## config.mk

```make
export PLATFORM = ihp-sg13g2
export DESIGN_NAME = serial_frame_rx
export DESIGN_NICKNAME = d
export VERILOG_FILES = /design/src/rtl/serial_frame_rx.sv
export SDC_FILE = /design/constraint.sdc
export NUM_CORES = 1
export LEC_CHECK = 0
export BUFFER_PORTS_ARGS = -buffer_cell sg13g2_buf_2
export CORE_MARGIN = 17
export CORE_UTILIZATION = 30
export CTS_CLUSTER_DIAMETER = 150
export DETAILED_ROUTE_END_ITERATION = 16
export HOLD_SLACK_MARGIN = 0.02
export SKIP_CTS_REPAIR_TIMING = 1
export SYNTH_ARGS = -nofsm -noshare
export SYNTH_HDL_FRONTEND = slang
export SYNTH_SLANG_ARGS = --single-unit
export TNS_END_PERCENT = 10
```

## constraint.sdc

```tcl
create_clock -name i_clk -period 1.85 [get_ports i_clk]
set_input_delay 0.37 -clock i_clk [delete_from_list [all_inputs] [get_ports i_clk]]
set_output_delay 0.37 -clock i_clk [all_outputs]
set_load 0.05 [all_outputs]
```

## src/rtl/serial_frame_rx.sv

```systemverilog
// serial_frame_rx
//   Deframes a strobed serial bit stream (start, WIDTH data bits LSB-first,
//   optional even-parity bit, stop) into a parallel word held in a
//   valid/ready output register.
//
// Ports
//   i_clk         system clock, rising edge
//   i_rst         synchronous active-high reset
//   i_d           serial data bit, sampled only when i_en=1
//   i_en          bit strobe; no frame state moves while it is low
//   o_data        received word, stable while o_valid=1
//   o_valid       o_data holds an unconsumed word
//   i_ready       consumer accepts o_data on an edge with o_valid & i_ready
//   o_parity_err  parity verdict for the word in o_data
//   o_frame_err   one-cycle pulse after a stop bit sampled as 0
//   o_overrun     sticky: a good frame was dropped because o_data was full
//   o_busy        receiver is mid-frame
//
// State    | meaning
// ---------+----------------------------------------------------------
// S_IDLE   | line idle, waiting for a 0 start bit
// S_DATA   | shifting in WIDTH data bits, LSB first
// S_PARITY | sampling the even-parity bit (only when PARITY_EN=1)
// S_STOP   | sampling the stop bit; commit, drop or flag framing error

module serial_frame_rx #(
  parameter int WIDTH     = 8,
  parameter bit PARITY_EN = 1'b1
) (
  input  logic             i_clk,
  input  logic             i_rst,
  input  logic             i_d,
  input  logic             i_en,
  output logic [WIDTH-1:0] o_data,
  output logic             o_valid,
  input  logic             i_ready,
  output logic             o_parity_err,
  output logic             o_frame_err,
  output logic             o_overrun,
  output logic             o_busy
);

  // Counter must be able to hold WIDTH after the last data bit.
  localparam int            CW   = $clog2(WIDTH + 1);
  localparam logic [CW-1:0] LAST = CW'(WIDTH - 1);

  typedef enum logic [1:0] {
    S_IDLE,
    S_DATA,
    S_PARITY,
    S_STOP
  } state_e;

  state_e           state_q;
  logic [CW-1:0]    cnt_q;
  logic [WIDTH-1:0] shift_q;
  logic [WIDTH-1:0] shift_d;
  logic             par_q;       // running XOR of data bits in flight
  logic             perr_q;      // parity verdict of the frame in flight
  logic [WIDTH-1:0] data_q;
  logic             valid_q;
  logic             perr_out_q;
  logic             frame_err_q;
  logic             overrun_q;
  logic             out_free_d;

  // Right shift with the new bit entering at the MSB: after WIDTH bits the
  // first received bit sits in bit 0. Written this way so WIDTH=1 works.
  always_comb begin
    shift_d            = shift_q >> 1;
    shift_d[WIDTH-1]   = i_d;
  end

  // The output register can take a new word if it is empty or is being
  // drained on this same edge.
  assign out_free_d = !valid_q || i_ready;

  always_ff @(posedge i_clk) begin
    if (i_rst) begin
      state_q     <= S_IDLE;
      cnt_q       <= '0;
      shift_q     <= '0;
      par_q       <= 1'b0;
      perr_q      <= 1'b0;
      data_q      <= '0;
      valid_q     <= 1'b0;
      perr_out_q  <= 1'b0;
      frame_err_q <= 1'b0;
      overrun_q   <= 1'b0;
    end else begin
      frame_err_q <= 1'b0;

      // Consume first; a commit later in this block overrides it.
      if (valid_q && i_ready) begin
        valid_q <= 1'b0;
      end

      if (i_en) begin
        case (state_q)
          S_IDLE: begin
            if (!i_d) begin
              state_q <= S_DATA;
              cnt_q   <= '0;
              par_q   <= 1'b0;
              perr_q  <= 1'b0;
            end
          end

          S_DATA: begin
            shift_q <= shift_d;
            par_q   <= par_q ^ i_d;
            cnt_q   <= cnt_q + CW'(1);
            if (cnt_q == LAST) begin
              state_q <= PARITY_EN ? S_PARITY : S_STOP;
            end
          end

          S_PARITY: begin
            perr_q  <= par_q ^ i_d;
            state_q <= S_STOP;
          end

          S_STOP: begin
            state_q <= S_IDLE;
            if (i_d) begin
              if (out_free_d) begin
                data_q     <= shift_q;
                perr_out_q <= perr_q;
                valid_q    <= 1'b1;
              end else begin
                overrun_q  <= 1'b1;
              end
            end else begin
              frame_err_q <= 1'b1;
            end
          end

          default: state_q <= S_IDLE;
        endcase
      end
    end
  end

  assign o_data       = data_q;
  assign o_valid      = valid_q;
  assign o_parity_err = perr_out_q;
  assign o_frame_err  = frame_err_q;
  assign o_overrun    = overrun_q;
  assign o_busy       = (state_q != S_IDLE);

endmodule

```

==> results_tabular.tex <==
\begin{tabular}{lr}
\hline
Metric & Value \\
\hline
\multicolumn{2}{l}{\textbf{Logic synthesis}} \\
\quad Cell variety after synth & 24 \\
\quad Gate Count Post-Synth & 142 \\
\quad Share of synthesized area occupied by flip-flops and latches & 57.0\% \\
\quad Basic-gate share of the synthesized area counting and, or, nand and nor cells & 20.6\% \\
\quad Mean cell area of the mapped netlist & 17.0 um\^{}2 \\
\quad Portion of synthesized cell area occupied by the leading cell type & 57.0\% \\
\quad Ranking of synthesized cells by area & sg13g2\_dfrbpq\_1 57\%, sg13g2\_nand2\_1 12\%, sg13g2\_a21oi\_1 6.8\% \\
\quad Dominant cell type by area after synthesis & sg13g2\_dfrbpq\_1 \\
\quad Total of warnings raised by yosys & 1 \\
\quad Flop and latch count out of synthesis & 28 \\
\quad XOR/XNOR Fraction of Synth Area & 0.603\% \\
\quad Largest family of logic cells by synthesized area & simple AND/OR/NAND/NOR gates \\
\quad Multiplexer share of the synthesized area & 0\% \\
\quad Combined area of all synthesized cells & 2410 um\^{}2 \\
\quad Compound-cell area share of the yosys netlist & 16.4\% \\
\multicolumn{2}{l}{\textbf{Outcome}} \\
\quad Result of the run & finished, final reports clean \\
\multicolumn{2}{l}{\textbf{STA}} \\
\quad Number of pins with negative max-slew slack in the final report & 0 \\
\quad Number of failing setup endpoints in the final timing report & 0 \\
\quad Pins over their fanout limit & 0 \\
\quad Final hold violations & 0 \\
\quad Setup TNS & 0 ns \\
\quad Share of the clock period used by the worst path & 65.1\% \\
\quad Hold slack & 0.286 ns \\
\quad Time the final worst path needs with I/O delays and setup & 1.20 ns \\
\quad Transition time of the tightest slew-check pin & 0.234 ns \\
\quad Worst Clk Skew & 0.00308 ns \\
\quad Relative slew margins & 90.7\% \\
\quad Maximum clock frequency & 831 MHz \\
\quad RSZ-0062 raised after global routing & no \\
\multicolumn{2}{l}{\textbf{Hold path}} \\
\quad Path class of the lowest-slack min-delay path & reg2reg \\
\quad WHS Path Cells & 2 \\
\quad Worst hold path endpoint & o\_overrun\$\_SDFFE\_PP0P\_ \\
\quad Worst hold path startpoint & o\_overrun\$\_SDFFE\_PP0P\_ \\
\multicolumn{2}{l}{\textbf{Clock network}} \\
\quad CTS tree & built \\
\quad Number of buffers created by CTS & 5 \\
\quad Clock transition at the registers of the reported paths & 0.04 ns \\
\quad Clock sinks & 28 \\
\quad Clk buf depth & 2 \\
\quad CTS Root Cell & sg13g2\_buf\_4 \\
\quad Clock latency of the later-clocked register in the worst-skew pair & 0.19 ns \\
\quad H-Tree Level Count & 2 \\
\multicolumn{2}{l}{\textbf{Worst setup path}} \\
\quad Peak per-stage delay on the critical path & 0.19 ns \\
\quad Startpoint types & flip-flop \\
\quad Crit path capture type & primary output \\
\quad Ordered list of cells on the worst path & buf\_1, inv\_1, nand2\_1, buf\_2 \\
\quad Endpoint of the lowest-slack register-to-register path & o\_data[3]\$\_SDFFE\_PP0P\_ \\
\quad Setup slack of the most critical reg-to-reg path & 0.68 ns \\
\quad Length in cells of the worst reg-to-reg path & 6 \\
\quad Cell type of the slowest stage on the worst timing path & sg13g2\_dfrbpq\_1 \\
\quad Worst setup path start & state\_q[0]\$\_SDFFE\_PP0P\_ \\
\quad CP required & 1.48 ns \\
\quad Critical path start-end classification & reg2out \\
\quad Critical register-to-register path startpoint & state\_q[1]\$\_SDFFE\_PP0P\_ \\
\quad Largest fanout on the critical path & 8 \\
\quad Arrival time of the worst setup path & 0.83 ns \\
\multicolumn{2}{l}{\textbf{Floorplanning}} \\
\quad Floorplan die width & 124 um \\
\quad Row count & 23 \\
\quad Core region area & 7760 um\^{}2 \\
\quad Die extent in y & 124 um \\
\quad Count of boundary I/O pins & 18 \\
\quad Die footprint & 15300 um\^{}2 \\
\quad Initial core utilization & 31.0\% \\
\quad Total number of tap cells & 0 \\
\multicolumn{2}{l}{\textbf{Pwr}} \\
\quad Worst ir drop on vdd & 3.34 mV \\
\quad Ratio of total power to cell area & 385 nW/um\^{}2 \\
\quad Leakage & 314 nW \\
\multicolumn{2}{l}{\textbf{Global route}} \\
\quad First-pass GRT wire length & 5.72 mm \\
\quad Antenna violations before repair & 0 \\
\quad Aggregate global-route resource usage & 3.28\% \\
\quad Global route overflow & 0 \\
\quad Via count of the first global-routing pass & 991 \\
\quad Pin count of the biggest net entering global routing & 9 \\
\multicolumn{2}{l}{\textbf{Place}} \\
\quad Estimated wirelength of the detail-placed design & 2.71 mm \\
\quad IO Port Bufs & 17 \\
\quad Gpl congestion & 0.447 \\
\multicolumn{2}{l}{\textbf{Drt}} \\
\quad DRT iter0 DRCs & 34 \\
\quad DR WL Metal4 & 14 um \\
\quad First-pass iteration count of the detailed router & 4 \\
\quad Remaining design rule violation count & 0 \\
\quad Routed len/inst & 17.8 um \\
\quad Count of nets left with antenna violations after detail routing & 0 \\
\quad Routed wire length on Metal3 & 1.57 mm \\
\quad Metal2 routed wirelength after detailed routing & 1.84 mm \\
\quad Vias per cell & 5.18 \\
\quad Post-detailed-routing wire length & 3.43 mm \\
\quad Number of vias after detailed routing & 999 \\
\multicolumn{2}{l}{\textbf{Run}} \\
\quad Number of maximum-capacitance violations & 0 \\
\multicolumn{2}{l}{\textbf{Final layout}} \\
\quad Synth-to-Final Area Change & 16.6\% \\
\quad Utilization of the core after routing & 36.2\% \\
\quad Ratio of cells with drive above 1 in the final layout & 17.6\% \\
\quad Diodes inserted & 0 \\
\quad Final \#Nets & 200 \\
\hline
\end{tabular}
-- state kept, by name (all words and copies together) (netlist names) --
register,flops
o_data,8
par_q,1
state_q,2
o_parity_err,1
o_valid,1
cnt_q,4
shift_q,8
o_overrun,1
perr_q,1
o_frame_err,1
-- per-layer routing --
metal   up-vias  part of all wire, %  track usage, %
Metal2      427                   54            8.30
Metal3        6                   46            5.21
Metal4        0                 0.41               0
Metal5        -                    0               0
Metal1      566                    -               -
-- cells in the mapped netlist --
master and n:
sg13g2_nand2_1 39, sg13g2_dfrbpq_1 28, sg13g2_a21oi_1 18, sg13g2_a21oi_2 9, sg13g2_inv_1 6, sg13g2_nor2_1 6
sg13g2_o21ai_1 6, sg13g2_buf_1 4, sg13g2_nand2b_1 4, sg13g2_nor2b_1 3, sg13g2_a21o_1 2, sg13g2_a22oi_1 2
sg13g2_buf_8 2, sg13g2_nand3_1 2, sg13g2_nor2_2 2, sg13g2_and2_1 1, sg13g2_buf_4 1, sg13g2_nand3b_1 1
sg13g2_nand4_1 1, sg13g2_nor4_1 1, sg13g2_or2_1 1, sg13g2_or3_1 1, sg13g2_tiehi 1, sg13g2_xor2_1 1
-- through the flow --
stage          cells  area, um^2  worst slack (ns)  total power, mW
3_5_place_dp     188        2730             0.572            0.875
4_1_cts          193        2810             0.628             1.09
2_1_floorplan    169        2600             0.825            0.866
6_report         193        2810             0.646             1.08
3_3_place_gp     188        2730             0.609            0.875
5_1_grt          193        2810             0.556             1.11
-- report_power, final --
part,internal (mW),switching [mW],total [mW]
logic,0.0116,0.0299,0.0415
clock network,0.0999,0.117,0.217
registers,0.821,0.00208,0.823
-- worst max-delay path, delay by kind of cell, from the launching register on --
kind / cells / cell delay, ns
simple gates: 1 / 0.06
flops: 1 / 0.19
buf+inv: 3 / 0.39
-- cells in the final DEF (no fill, tap or decap), drive strengths merged --
master,instances
a21o,2
tiehi,28
buf,31
nand2b,4
nor2b,3
nand3,2
nand2,39
inv,6
o21ai,6
dfrbpq,28
xor2,1
a22oi,2
nor2,8
nand4,1
or3,1
a21oi,27
nor4,1
or2,1
and2,1
nand3b,1
-- cell type report --
class / count / area, um^2
fillers: 522 / 4960
flip-flops and latches: 28 / 1370
multi-input cells: 100 / 905
repair buffers: 26 / 221
tie cells: 28 / 203
clock buffers: 5 / 72.6
inverters: 6 / 32.7
-- worst max-delay path by stage --
| stage | end | slack, ns | cells past startpoint |
|---|---|---|---|
| final | o_busy | 0.65 | 4 |
| after global routing | o_busy | 0.56 | 4 |
| after CTS | o_busy | 0.63 | 4 |
| after detailed placement | o_data[4]$_SDFFE_PP0P_ | 0.57 | 6 |
| after global placement | o_data[4]$_SDFFE_PP0P_ | 0.61 | 6 |
| after floorplan | o_data[0]$_SDFFE_PP0P_ | 0.83 | 5 |
-- logic make-up after synthesis --
logic type	Yosys count
flops	28
buf+inv	13
xor+xnor	1
other cells	1
compound gates	37
simple gates	62
Note: power is estimated with default switching activity, not from simulation.
